File: src/rtl/vc_input_buffer.sv
// ----------------------------------------------------------------------------
// vc_input_buffer
//
// Router input-port buffer with one independent circular FIFO per virtual
// channel. At most one flit arrives per cycle and is steered to the VC named
// by in_vc. The downstream stage may pop any number of VCs in the same cycle.
// Each VC shows its head flit combinationally (show-ahead). Each successful
// pop returns a registered one-cycle credit pulse to the upstream router.
//
// Parameters
//   DATAW     : flit width in bits
//   NUM_VC    : virtual channels per input port (power of 2, >= 2)
//   BUF_DEPTH : flit slots per VC (power of 2, >= 2)
//
// Ports
//   clk          : clock; all state updates happen on the rising edge
//   reset        : asynchronous, active-low reset (0 = in reset)
//   in_valid     : a flit is presented this cycle
//   in_vc        : target VC of the incoming flit
//   in_flit      : incoming flit
//   rd_en        : per-VC pop request from the downstream stage
//   out_valid    : per-VC "head flit present" (VC non-empty)
//   out_flit     : per-VC head flit (don't-care while out_valid is 0)
//   full         : per-VC occupancy equals BUF_DEPTH
//   credit_out   : per-VC credit pulse, high for the cycle after a pop
//   overflow_err : sticky flag, set when a write to a full VC is dropped
// ----------------------------------------------------------------------------
module vc_input_buffer #(
    parameter int DATAW     = 4,
    parameter int NUM_VC    = 4,
    parameter int BUF_DEPTH = 4,
    localparam int VCW      = $clog2(NUM_VC),
    localparam int CNTW     = $clog2(BUF_DEPTH + 1)
) (
    input  logic              clk,
    input  logic              reset,
    input  logic              in_valid,
    input  logic [VCW-1:0]    in_vc,
    input  logic [DATAW-1:0]  in_flit,
    input  logic [NUM_VC-1:0] rd_en,
    output logic [NUM_VC-1:0] out_valid,
    output logic [DATAW-1:0]  out_flit [NUM_VC-1:0],
    output logic [NUM_VC-1:0] full,
    output logic [NUM_VC-1:0] credit_out,
    output logic              overflow_err
);

    localparam int              PTRW       = $clog2(BUF_DEPTH);
    localparam logic [CNTW-1:0] FULL_COUNT = CNTW'(BUF_DEPTH);

    logic [DATAW-1:0]  mem    [NUM_VC-1:0][BUF_DEPTH-1:0];
    logic [PTRW-1:0]   rd_ptr [NUM_VC-1:0];
    logic [PTRW-1:0]   wr_ptr [NUM_VC-1:0];
    logic [CNTW-1:0]   count  [NUM_VC-1:0];

    logic              wr_accept;
    logic [NUM_VC-1:0] wr_sel;
    logic [NUM_VC-1:0] pop;

    // Status flags come only from the registered counts, so a full VC
    // refuses a write even when it is popped in the same cycle.
    always_comb begin
        out_valid = '0;
        full      = '0;
        for (int v = 0; v < NUM_VC; v++) begin
            out_valid[v] = (count[v] != '0);
            full[v]      = (count[v] == FULL_COUNT);
            out_flit[v]  = mem[v][rd_ptr[v]];
        end
    end

    // A pop on an empty VC is masked here so it moves no pointer and
    // produces no credit.
    always_comb begin
        wr_accept = in_valid && !full[in_vc];
        wr_sel    = '0;
        pop       = '0;
        for (int v = 0; v < NUM_VC; v++) begin
            wr_sel[v] = wr_accept && (in_vc == VCW'(v));
            pop[v]    = rd_en[v] && out_valid[v];
        end
    end

    // Flit storage has no reset; the counts alone decide what is valid.
    always_ff @(posedge clk) begin
        if (wr_accept) begin
            mem[in_vc][wr_ptr[in_vc]] <= in_flit;
        end
    end

    // Pointers wrap naturally because BUF_DEPTH is a power of two. A write
    // and a pop on the same VC cancel out in the occupancy count.
    always_ff @(posedge clk or negedge reset) begin
        if (!reset) begin
            for (int v = 0; v < NUM_VC; v++) begin
                rd_ptr[v] <= '0;
                wr_ptr[v] <= '0;
                count[v]  <= '0;
            end
            credit_out   <= '0;
            overflow_err <= 1'b0;
        end else begin
            for (int v = 0; v < NUM_VC; v++) begin
                if (wr_sel[v]) begin
                    wr_ptr[v] <= wr_ptr[v] + PTRW'(1);
                end
                if (pop[v]) begin
                    rd_ptr[v] <= rd_ptr[v] + PTRW'(1);
                end
                case ({wr_sel[v], pop[v]})
                    2'b10:   count[v] <= count[v] + CNTW'(1);
                    2'b01:   count[v] <= count[v] - CNTW'(1);
                    default: count[v] <= count[v];
                endcase
            end
            credit_out <= pop;
            if (in_valid && !wr_accept) begin
                overflow_err <= 1'b1;
            end
        end
    end

endmodule

File: config.mk
export PLATFORM = asap7
export DESIGN_NAME = vc_input_buffer
export DESIGN_NICKNAME = d
export VERILOG_FILES = /design/src/rtl/vc_input_buffer.sv
export SDC_FILE = /design/constraint.sdc
export NUM_CORES = 1
export LEC_CHECK = 0
export ABC_AREA = 1
export BUFFER_PORTS_ARGS = -buffer_cell BUFx4_ASAP7_75t_R
export CAP_MARGIN = 15
export CORE_UTILIZATION = 55
export CORNER = BC
export DETAILED_ROUTE_END_ITERATION = 8
export PLACE_DENSITY = 0.72
export SLEW_MARGIN = 5
export SYNTH_ARGS = -nofsm -noshare
export SYNTH_HDL_FRONTEND = slang
export SYNTH_SLANG_ARGS = --single-unit
File: constraint.sdc
# times in ps, capacitances in fF
create_clock -name clk -period 250 [get_ports clk]
set_clock_uncertainty 5 [all_clocks]
set_input_delay 25 -clock clk [delete_from_list [all_inputs] [get_ports clk]]
set_output_delay 25 -clock clk [all_outputs]
set_load 1 [all_outputs]
# After elaboration in Yosys (flattened, before gate mapping)
# Memories as Yosys holds them, arrays and structs flattened.
# Index checks and enable logic that the tools add are counted.
totals:
  ramBits: 64
  ff_bits: 33
  inputBits: 13
  n_memories: 1
  word_cells: 95
classes:
  n_eq_ne: 15
  n_mux: 20
  reduce_logical: 22
  addsub: 16
  n_lt_le_gt_ge: 7
memory_table:
  columns: ["name", "words", "width", "read_ports", "rd_ports_with_merged_regs", "write_ports", "line", "rtl"]
  rows:
  - ["mem", 4, 16, 4, 0, 1, "51", "logic [DATAW-1:0] mem [NUM_VC-1:0][BUF_DEPTH-1:0];"]
ops:
  columns: ["operator", "n"]
  rows:
  - ["binary-select mux 4 bit (select 2 bit)", 4]
  - ["one-hot mux 3 bit (2 select lines)", 4]
  - ["2-to-1 mux 4 bit", 5]
  - ["less-than comparator 2 x 3 -> 1 bit, second input constant", 6]
  - ["adder 2 x 1 -> 2 bit, second input constant", 8]
  - ["2-to-1 mux 16 bit", 1]
  - ["adder 3 x 1 -> 3 bit, second input constant", 4]
  - ["equality test 2 bit, second input constant", 6]
  - ["equality test 3 bit, second input constant", 4]
  - ["nonzero test 3 bit", 4]
  - ["subtractor 3 x 1 -> 3 bit, second input constant", 4]
  - ["logical AND 1 bit", 11]
  - ["equality test 2 x 1 -> 1 bit, second input constant", 5]
  - ["demux 4 bit (select 2 bit)", 1]
  - ["nonzero test 2 bit", 4]
  - ["binary-select mux 2 bit (select 2 bit)", 1]
  - ["binary-select mux 1 bit (select 2 bit)", 1]
  - ["greater-or-equal comparator 2 x 1 -> 1 bit, second input constant", 1]
  - ["zero test 1 bit", 2]
  - ["zero test 2 bit", 1]
  - ["2-to-1 mux 1 bit", 2]
  - ["2-to-1 mux 2 bit", 1]

# Longest topological paths before layout
# Gate-level depths: netlist of run 1.
logic_depth:
  word_depth: 8
  mapped_depth: 12

# Worst setup path before layout of run 1
# No wires, ideal clock.
synth_timing:
  path_type: "reg-to-reg"
  start: "register count[0] in the netlist's numbering"
  end: "memory mem[0][0] in the netlist's numbering"
  setup_time_ps: 15.4
  slack_ps: 23.7
  synth_period_minus_slack_ps: 226.3
  n_path_buf: 1
  path_stages_with_launch: 10
  t_required_ps: 229.6
  arrival_time_ps: 205.9
  cell_sequence: "DFFASRHQNx1 > NAND2x1 > OAI21x1 > NAND2x1 > OAI21x1 > NOR2x2 > NAND2x2 > BUFx3 > OR3x1 > NAND2x1"
synth_between:
  elab_chain_len: 7
synth_rtl:
  columns: ["element", "line", "rtl"]
  rows:
  - ["start, declared", "54", "logic [CNTW-1:0] count [NUM_VC-1:0];"]
  - ["start signal, assigned by index", "111", "2'b10: count[v] <= count[v] + CNTW'(1);"]
  - ["start signal, assigned by index", "112", "2'b01: count[v] <= count[v] - CNTW'(1);"]
  - ["start signal, assigned by index", "113", "default: count[v] <= count[v];"]
  - ["equality test 3 bit", "67", "full[v] = (count[v] == FULL_COUNT);"]
  - ["binary-select mux 1 bit (select 2 bit)", "75", "wr_accept = in_valid && !full[in_vc];"]
  - ["2-to-1 mux 1 bit (implied by the code)", "75", null]
  - ["zero test 1 bit", "75", null]
  - ["logical AND 1 bit", "75", null]
  - ["2-to-1 mux 1 bit", "86", "if (wr_accept) begin"]
  - ["2-to-1 mux 16 bit (implied by the code)", "87", "mem[in_vc][wr_ptr[in_vc]] <= in_flit;"]
  - ["end, declared", "51", null]
# Every way passes these cells. The select of a mux whose other input is x is not followed.

# Final worst setup path of run 1
layout_timing:
  start: "register count[1] in the netlist's numbering"
  end: "register count[3] in the netlist's numbering"
layout_between:
  elab_chain_len: 8
  word_cells_on_any_way: 10
  cone_classes: "3 x eq/ne; 3 x mux; 4 x reduce/logical"
layout_rtl:
  columns: ["element", "line", "rtl"]
  rows:
  - ["equality test 3 bit *", "67", null]
  - ["binary-select mux 1 bit (select 2 bit) *", "75", null]
  - ["2-to-1 mux 1 bit (implied by the code) *", "75", null]
  - ["zero test 1 bit *", "75", null]
  - ["logical AND 1 bit *", "75", null]
  - ["logical AND 1 bit *", "79", "wr_sel[v] = wr_accept && (in_vc == VCW'(v));"]
  - ["equality test 2 x 1 -> 1 bit or equality test 2 bit (tied branches)", "110", "case ({wr_sel[v], pop[v]})"]
  - ["one-hot mux 3 bit (2 select lines) or nonzero test 2 bit (tied branches)", null, null]
# Every way passes the cells marked *; elsewhere a longest branch is shown, timed or not. The select of a mux whose other input is x is not followed.
# A chain may end at the register's enable or synchronous reset.

==> results of run 1 <==
[routing by layer]
metal / track usage, % / routed length (µm) / up-vias
M1: - / - / 2049
M2: 21.5 / 554 / 2843
M3: 19.8 / 731 / 215
M4: 1.73 / 105 / 36
M5: 3.10 / 36 / 0
M6: 0 / 0 / 0
M7: 0 / 0 / -
[timing repair]
item	in CTS	in global routing
setup endpoints to repair	0	17
gates resized for setup	0	4
hold buffers	13	0
setup buffers	0	3
endpoints found under the hold margin	55	0
[synth_stat cells, types with 4 or more instances]
cell type	n	area [µm²]
AND3x1	5	0.437
AND2x2	7	0.612
BUFx2	20	1.46
NAND3x1	10	1.60
XOR2x2	18	2.89
INVx1	60	2.62
AO21x1	98	8.57
NAND2x1	100	8.75
BUFx6f	4	0.583
NOR2x2	6	0.875
DFFHQNx1	64	18.7
NAND2x2	7	1.02
DFFASRHQNx1	33	12.5
AOI21x1	7	0.816
OR3x1	32	2.80
NOR2x1	30	2.62
OA21x2	17	1.74
OAI21x1	49	5.72
[final timing paths]
check	startpoint	slack, ps	end
max	count[1]	10	count[3]
min	rd_en[2]	3	credit_out[2]
max reg2reg	count[1]	10	count[3]
min reg2reg	mem[0][3]	37	mem[0][3]
max in group asynchronous	reset	196	rd_ptr[1]
min in group asynchronous	reset	14	count[9]
[power by group through the flow]
stage | logic, mW | registers (mW) | clock network [mW]
floorplan | 1.38 | 1.27 | 0
detailed placement | 1.69 | 1.33 | 0
CTS | 1.70 | 1.30 | 0.394
global placement | 1.68 | 1.32 | 0
global route | 1.79 | 1.31 | 0.410
finish | 1.71 | 1.29 | 0.392
[critical path: stages, from the launching register on]
cell and delay (ps):
DFFASRHQNx1 51, NAND2x1 19, OAI21x1 16, NAND2x1 12, OAI21x1 20, BUFx4f 24, NOR2x1 18, NAND2x1 21
AND2x2 21, XOR2x1 16
[state kept, by name, summed over array words and instances (netlist names)]
name,cells
rd_ptr,8
wr_ptr,8
mem,64
credit_out,4
overflow_err,1
count,12
[final cells by class]
type | instances | share of cell area, %
multi-input cells | 396 | 45.7
flip-flops and latches | 97 | 35.4
repair buffers | 79 | 8.42
inverters | 68 | 3.68
well taps | 86 | 2.85
clock buffers | 13 | 2.04
tie cells | 33 | 1.64
clock inverters | 3 | 0.249
[logic make-up (layout without fill, tap and decap cells)]
kind of cell	after synthesis	after routing	synth area share, %
XOR/XNOR	22	22	4.67
flip-flops	97	97	40.5
other	1	33	0.0569
buffers and inverters	95	163	7.15
AND/OR/NAND/NOR	200	200	25.1
AO/OA/AOI/OAI	174	174	22.5
==> metrics, run 1 <==
power per cell area 38600 nW/µm²; Slew Limit Fails 0; Pre-antenna DRT Iters 2; Post-Syn Area just under 80 µm²; Syn-to-layout area delta 14.4%; DP Wirelength 1060 µm; Layout Utilization between 60 and 70%; Setup-failing EPs final 0; final setup TNS 0 ps; Cell variety after synth 29; Placer Congestion about 0.53; most frequent cells in the layout NAND2x1 (100), AO21x1 (98), DFFHQNx1 (64); Worst Hold Class input port to flip-flop; Multi-input gate area 40.2 µm²; grt ovf 0; Post-synth ARST share 34.0%; status completed; Residual DRC 0; CP Capture Type flip-flop; gr usage total 9.48%; CTS HTree Levels 3; total CTS buffers 9; critical path peak fanout 8; Clk Latency, worst-skew pair between 40 and 50 ps; placed cells 743; Bufs on Longest Clock Path 2; relative slew slack 62.0%; # diodes 0; hold slack 2.70 ps; Die W between 10 and 15 µm; syn_area_per_cell 0.131 µm²; Storage cell area 31.2 µm²; largest net degree at the start of global routing 34; Reg2Reg Depth 9; Leakage approximately 50 nW; global-route wire length before repair 2310 µm; post-synthesis sequential area ratio about two fifths; WL/cell 1.84 µm; sequential share of power 38.1%; final-stage net count 697; switching fraction of total power a little over a third; hold path cells 3; FMAX about 4200 MHz; Detail Route Antenna Nets 0; final hold violation count 0; CP Launch Type flip-flop; TritonCTS clock tree done; clock transition at the registers of the reported paths 21 ps; MaxCap Viol Count 0; Psw 1.24 mW; row count 43; Internal Pwr Total 2.16 mW; DP Area 84.7 µm²; Clock Power Share 11.5%; worst setup slack after layout 10.0 ps; Root Buffer BUFx4; via density per instance between 6 and 7; power consumption 3.40 mW; RSZ-0062 raised after global routing no; combinational share of power 50.4%; register bit count reported by yosys 97; non-filler cells, final 775; fillers between 700 and 800; number of global-route vias before repair 4832; layout cell share with drive strength beyond 1 23.8%; Initial Utilization a little under three fifths; Top Ports 42; Slew @ Worst Pin between 100 and 150 ps; critical path data required time 280 ps; CP Class flip-flop to flip-flop; Post-Route WL around 1400 µm; Core Footprint 137 µm²; pre-CTS setup slack 7.72 ps; design area slightly below 90 µm²; Gate Count Post-Synth 589; commonest non-fill, non-tap cell in the layout NAND2x1; main flop type after synthesis DFFHQNx1; port bufs slightly above 40; final worst path period share between 90 and 100%; worst vdd ir 0.0137 V; CP arrival 270 ps; Tmin final around 240 ps; Detailed Route Iter0 Violations roughly 100; die area 191 µm²; Sink Count 97; synth warn 1; vias 5143; Die Y-Extent 13.8 µm
(Power assumes the default switching activity.)
==> inputs of run 2 (changes only) <==
CTS_BUF_LIST = BUFx4_ASAP7_75t_R   (was unset)
==> metrics, run 2 (synthesized netlist as in run 1, its figures left out) <==
final setup TNS 0 ps (unchanged); Post-Route WL 1420 µm (-0.42%); Leakage 49.4 nW (-1.3%); number of global-route vias before repair 4829 (-0.062%); Die W 13.8 µm (unchanged); Setup-failing EPs final 0 (unchanged); status completed; TritonCTS clock tree done; WL M4 105 µm (unchanged); final hold violation count 0 (unchanged); Clock Power Share 9.1% (-2.4 points); global-route wire length before repair 2300 µm (-0.26%); Detailed Route Iter0 Violations 131 (+28%); Worst R2R Start count[1]; # diodes 0 (unchanged); Root Buffer BUFx4; sequential share of power 39.1% (+1.0 points); hold path cells 3 (unchanged); power consumption 3.31 mW (-2.7%); critical path peak fanout 8 (unchanged); grt ovf 0 (unchanged); CP Launch Type flip-flop; Multi-input gate area 40.2 µm² (unchanged); M2 Routed Length 552 µm (-0.36%); WL/cell 1.83 µm (-0.55%); Internal Pwr Total 2.07 mW (-4.2%); Reg2Reg Depth 9 (unchanged); Worst R2R Setup Slack 10 ps (about the same); hold slack 3.28 ps (+0.581 ps); Sink Count 97 (unchanged); vias 5103 (-0.78%); Pre-antenna DRT Iters 3 (+1); die area 191 µm² (unchanged); final-stage net count 698 (+0.14%); MaxCap Viol Count 0 (unchanged); switching fraction of total power 37.5% (+1.0 points); Detail Route Antenna Nets 0 (unchanged); combinational share of power 51.8% (+1.4 points); Tmin final 240 ps (+0.341 ps); routed wl M3 726 µm (-0.68%); worst path cell trace NAND2x1, OAI21x1, NAND2x1, OAI21x1, BUFx4f, NOR2x1, NAND2x1, AND2x2, XOR2x1; CTS HTree Levels 3 (unchanged); port bufs 41 (unchanged); RSZ-0062 raised after global routing no; Worst Hold End credit_out[3]; max FFs per register 64 (unchanged); Residual DRC 0 (unchanged); critical path data required time 280 ps (about the same); CP max stage delay 51 ps (about the same); CP Class flip-flop to flip-flop; Layout Utilization 63.9% (-0.41 points); worst min-delay path startpoint rd_en[3]; Storage cell area 31.2 µm² (unchanged); worst vdd ir 0.0129 V (-6.1%); gr usage total 9.46% (-0.018 points); Die Y-Extent 13.8 µm (unchanged); Top Ports 42 (unchanged); Slew Limit Fails 0 (unchanged); Syn-to-layout area delta 13.7%; Clk Latency, worst-skew pair 50 ps (about the same); row count 43 (unchanged); commonest non-fill, non-tap cell in the layout NAND2x1; Reg-to-Reg End count[3]; FMAX 4160 MHz (-0.14%); layout cell share with drive strength beyond 1 23.8% (-0.034 points); Placer Congestion 0.535 (unchanged); Psw 1.24 mW (about the same); Initial Utilization 56.3% (unchanged); Worst Hold Class input port to flip-flop; fillers 772 (-0.26%); CP Capture Type flip-flop; DP Wirelength 1060 µm (unchanged); Core Footprint 137 µm² (unchanged); power per cell area 37800 nW/µm² (-2.0%); total CTS buffers 9 (unchanged); CP arrival 271 ps (about the same); Bufs on Longest Clock Path 2 (unchanged); via density per instance 6.58 (-0.91%); clock transition at the registers of the reported paths 22 ps (about the same); Slew @ Worst Pin 119 ps (-2.98 ps); Crit path top cell by count NAND2x1; largest net degree at the start of global routing 34 (unchanged); final worst path period share 96.1% (+0.14 points); slowest stage cell, crit path DFFASRHQNx1; relative slew slack 63.0% (+0.93 points); most frequent cells in the layout NAND2x1 (100), AO21x1 (98), DFFHQNx1 (64)
==> run 2: layout make-up <==
type	count	area share (%)
multi-input combinational	396	46.0
tie	33	1.65
sequential	97	35.7
tap	86	2.87
timing repair buffer	80	8.56
inverter	68	3.70
clock inverter	7	0.534
clock buffer	9	1.05
==> run 2: per-layer routing <==
metal,track usage (%),up-vias,part of all wire [%]
M2,21.4,2793,39
M1,-,2051,-
M3,19.8,224,51
M5,3.10,0,2.6
M7,0,-,0
M4,1.73,35,7.4
M6,0,0,0
==> run 2: stage by stage <==
stage	setup WS, ps	instance area [µm²]	std cells
global placement	12.6	84.7	743
finish	9.68	87.4	776
floorplan	23.7	78.3	621
global route	1.44	87.4	776
CTS	2.90	87.0	772
detailed placement	7.72	84.7	743
==> run 2: critical path, delay by kind of cell (launching register included) <==
| family | cells | cell delay, ps |
|---|---|---|
| buffers and inverters | 1 | 24 |
| flip-flops | 1 | 51 |
| AND/OR/NAND/NOR | 5 | 91 |
| AO/OA/AOI/OAI | 2 | 36 |
| XOR/XNOR | 1 | 16 |
==> run 2: power by group through the flow <==
stage / sequential (mW) / clock [mW] / combinational [mW]
after floorplan: 1.27 / 0 / 1.38
after global placement: 1.32 / 0 / 1.68
after detailed placement: 1.33 / 0 / 1.69
after CTS: 1.30 / 0.303 / 1.70
after global routing: 1.31 / 0.320 / 1.79
final: 1.29 / 0.302 / 1.71
==> run 2: what timing repair did <==
item / in CTS / in global routing
setup endpoints to repair: 0 / 17
hold endpoints to repair: 55 / 1
hold buffers: 13 / 1
setup buffers: 0 / 3
gates resized for setup: 0 / 4
==> run 2: worst max-delay path by stage <==
stage,start,to,slack (ps),depth (start not counted)
after floorplan,count[0],mem[0][0],24,9
after CTS,rd_ptr[5],out_flit[10],3,5
after global routing,count[1],count[3],1,9
after detailed placement,count[1],count[3],8,9
after global placement,count[1],count[3],13,9
final,count[1],count[3],10,9
==> inputs of run 3 (changes only) <==
ABC_AREA = unset   (was 1)
==> metrics, run 3 <==
relative slew slack 65.9% (+3.0 points); die area 178 µm² (-6.9%); status completed; Clk Latency, worst-skew pair 50 ps (about the same); top cell types by occurrence after synthesis AO21x1 (72), INVx1 (68), DFFHQNx1 (64), NOR2x1 (58); TritonCTS clock tree done; Gate Count Post-Synth 536 (-9.0%); worst vdd ir 0.0214 V (+66%); global-route wire length before repair 2020 µm (-12%); final setup TNS 0 ps (unchanged); Layout Utilization 63.6% (-0.38 points); Bufs on Longest Clock Path 2 (unchanged); Detail Route Antenna Nets 0 (unchanged); final hold violation count 0 (unchanged); port bufs 41 (unchanged); max FFs per register 64 (unchanged); CP Capture Type output pin; FMAX 4140 MHz (-0.58%); routed wl M3 614 µm (-15%); Slew Limit Fails 0 (unchanged); CP Class flip-flop to output pin; DP Area 76.9 µm² (-9.1%); clock transition at the registers of the reported paths 20 ps (-2 ps); Cell variety after synth 31 (+6.9%); Multi-input gate area 33.9 µm² (-16%); worst setup path startpoint rd_ptr[5]; cell with the most instances after synthesis AO21x1; Die Y-Extent 13.3 µm (-3.5%); Storage cell area 31.2 µm² (unchanged); Sink Count 97 (unchanged); via density per instance 6.74 (+2.5%); critical path data required time 220 ps (-60 ps); # diodes 0 (unchanged); WL/cell 1.81 µm (-1.3%); vias 4707 (-7.8%); grt ovf 0 (unchanged); final-stage net count 624 (-11%); CP arrival 212 ps (-59 ps); layout cell share with drive strength beyond 1 28.7% (+5.0 points); Post-Syn Area 70.7 µm² (-8.0%); row count 41 (-4.7%); slowest stage cell, crit path DFFASRHQNx1; Worst Hold Class input port to flip-flop; Tmin final 242 ps (+1.41 ps); DP Wirelength 903 µm (-15%); Core Footprint 125 µm² (-8.6%); Setup-failing EPs final 0 (unchanged); Root Buffer BUFx4; number of global-route vias before repair 4238 (-12%); Residual DRC 0 (unchanged); CP Buf/Inv Count 1 (unchanged); post-CTS sizing 0 (unchanged); total CTS buffers 9 (unchanged); M2 Routed Length 510 µm (-7.6%); CP delay by family, top flip-flops; synth warn 1 (unchanged); worst path cell trace NAND2x1, OA211x2, AO21x1, BUFx4; ranking of synthesized cells by area DFFHQNx1 (26%), DFFASRHQNx1 (18%), AO21x1 (8.9%); design area 79.4 µm² (-9.1%); Leakage 44.6 nW (-9.5%); gr usage total 8.86% (-0.60 points); Pre-antenna DRT Iters 3 (unchanged); WL M4 103 µm (-1.9%); worst setup slack after layout 8.28 ps (-1.41 ps); Post-synth ARST share 34.0% (unchanged); commonest non-fill, non-tap cell in the layout AO21x1; RSZ-0062 raised after global routing no; final worst path period share 96.7% (+0.56 points); Slew @ Worst Pin 109 ps (-9.53 ps); critical path peak fanout 17 (+9); DR top layer M5; Worst R2R Start count[7]; Placer Congestion 0.534 (about the same); fillers 702 (-9.1%); main flop type after synthesis DFFHQNx1; Detailed Route Iter0 Violations 61 (-53%); CTS HTree Levels 3 (unchanged); most frequent cells in the layout AO21x1 (72), INVx1 (70), DFFHQNx1 (64); Initial Utilization 56.6% (+0.34 points); CP max stage delay 86 ps (+35 ps); pre-CTS setup slack 6.17 ps (-1.55 ps); CP Launch Type flip-flop; Syn-to-layout area delta 12.3%; Die W 13.3 µm (-3.5%); post-synthesis sequential area ratio 44.1% (+3.5 points); Synth top area share 26.4% (+2.1 points); register bit count reported by yosys 97 (unchanged); area leader, netlist DFFHQNx1; MaxCap Viol Count 0 (unchanged); Top Ports 42 (unchanged); worst min-delay path startpoint in_flit[0]; power per cell area 39200 nW/µm² (+3.7%); largest net degree at the start of global routing 34 (unchanged); Post-Route WL 1260 µm (-11%); syn_area_per_cell 0.132 µm² (+1.1%)
[run 3: cell count changes after synthesis, moves of 10 or more]
cell	change
NAND2x1	-63
OAI21x1	-48
AND3x1	+32
OR3x1	-30
NOR2x1	+28
AO21x1	-26
OA211x2	+22
XNOR2x2	+21
XOR2x2	-15
AO21x2	+13
AND4x1	+10
NAND3x1	-10
[run 3: power by group]
group          switching [mW]  total (mW)  internal, mW
Combinational           0.566        1.47         0.903
Clock                   0.196       0.303         0.107
Sequential              0.269        1.34          1.07
[run 3: routing by layer]
| metal | vias up | GRT usage (%) |
|---|---|---|
| M7 | - | 0 |
| M3 | 242 | 17.6 |
| M5 | 0 | 2.76 |
| M4 | 35 | 2.64 |
| M6 | 0 | 0 |
| M1 | 1882 | - |
| M2 | 2548 | 20.5 |
[run 3: final timing paths]
path,depth (start not counted),end,slack (ps)
worst max register to register,6,wr_ptr[5],13
worst min register to register,1,overflow_err,33
min in group asynchronous,3,count[10],13
worst min-delay path,2,mem[3][0],3
worst max-delay path,4,out_flit[10],8
max in group asynchronous,3,rd_ptr[5],201
[run 3: timing repair]
action,in CTS,in global routing
hold endpoints to repair,46,3
hold buffers,7,2
setup endpoints to repair,0,7
setup buffers,0,2
[run 3: final cells by class]
class	count	area share (%)
Multi-Input combinational cell	339	42.7
Sequential cell	97	39.3
Timing Repair Buffer	63	7.67
Inverter	68	3.75
Tap cell	82	3.01
Tie cell	33	1.82
Clock buffer	10	1.29
Clock inverter	6	0.514
[run 3: cell families after synthesis]
kind of cell           synth area share [%]
flip-flops                             44.1
XOR/XNOR                               5.44
other                                0.0619
AO/OA/AOI/OAI                          19.2
buffers and inverters                  8.04
AND/OR/NAND/NOR                        23.1
[run 3: worst reg2reg max path, stage delays in order (launching register included)]
cell and delay, ps:
DFFASRHQNx1 51, NAND2x1 16, OA211x2 26, OR4x1 34, OA211x2 52, AND2x2 32
NOR2x1 9
[run 3: through the flow]
stage / hold WS, ps / std cells / total power, mW
2_1_floorplan: 3.10 / 568 / 2.49
3_3_place_gp: 31.8 / 670 / 2.80
3_5_place_dp: 32.4 / 670 / 2.82
4_1_cts: 0.143 / 693 / 3.11
5_1_grt: 0.0997 / 698 / 3.22
6_report: 2.97 / 698 / 3.12
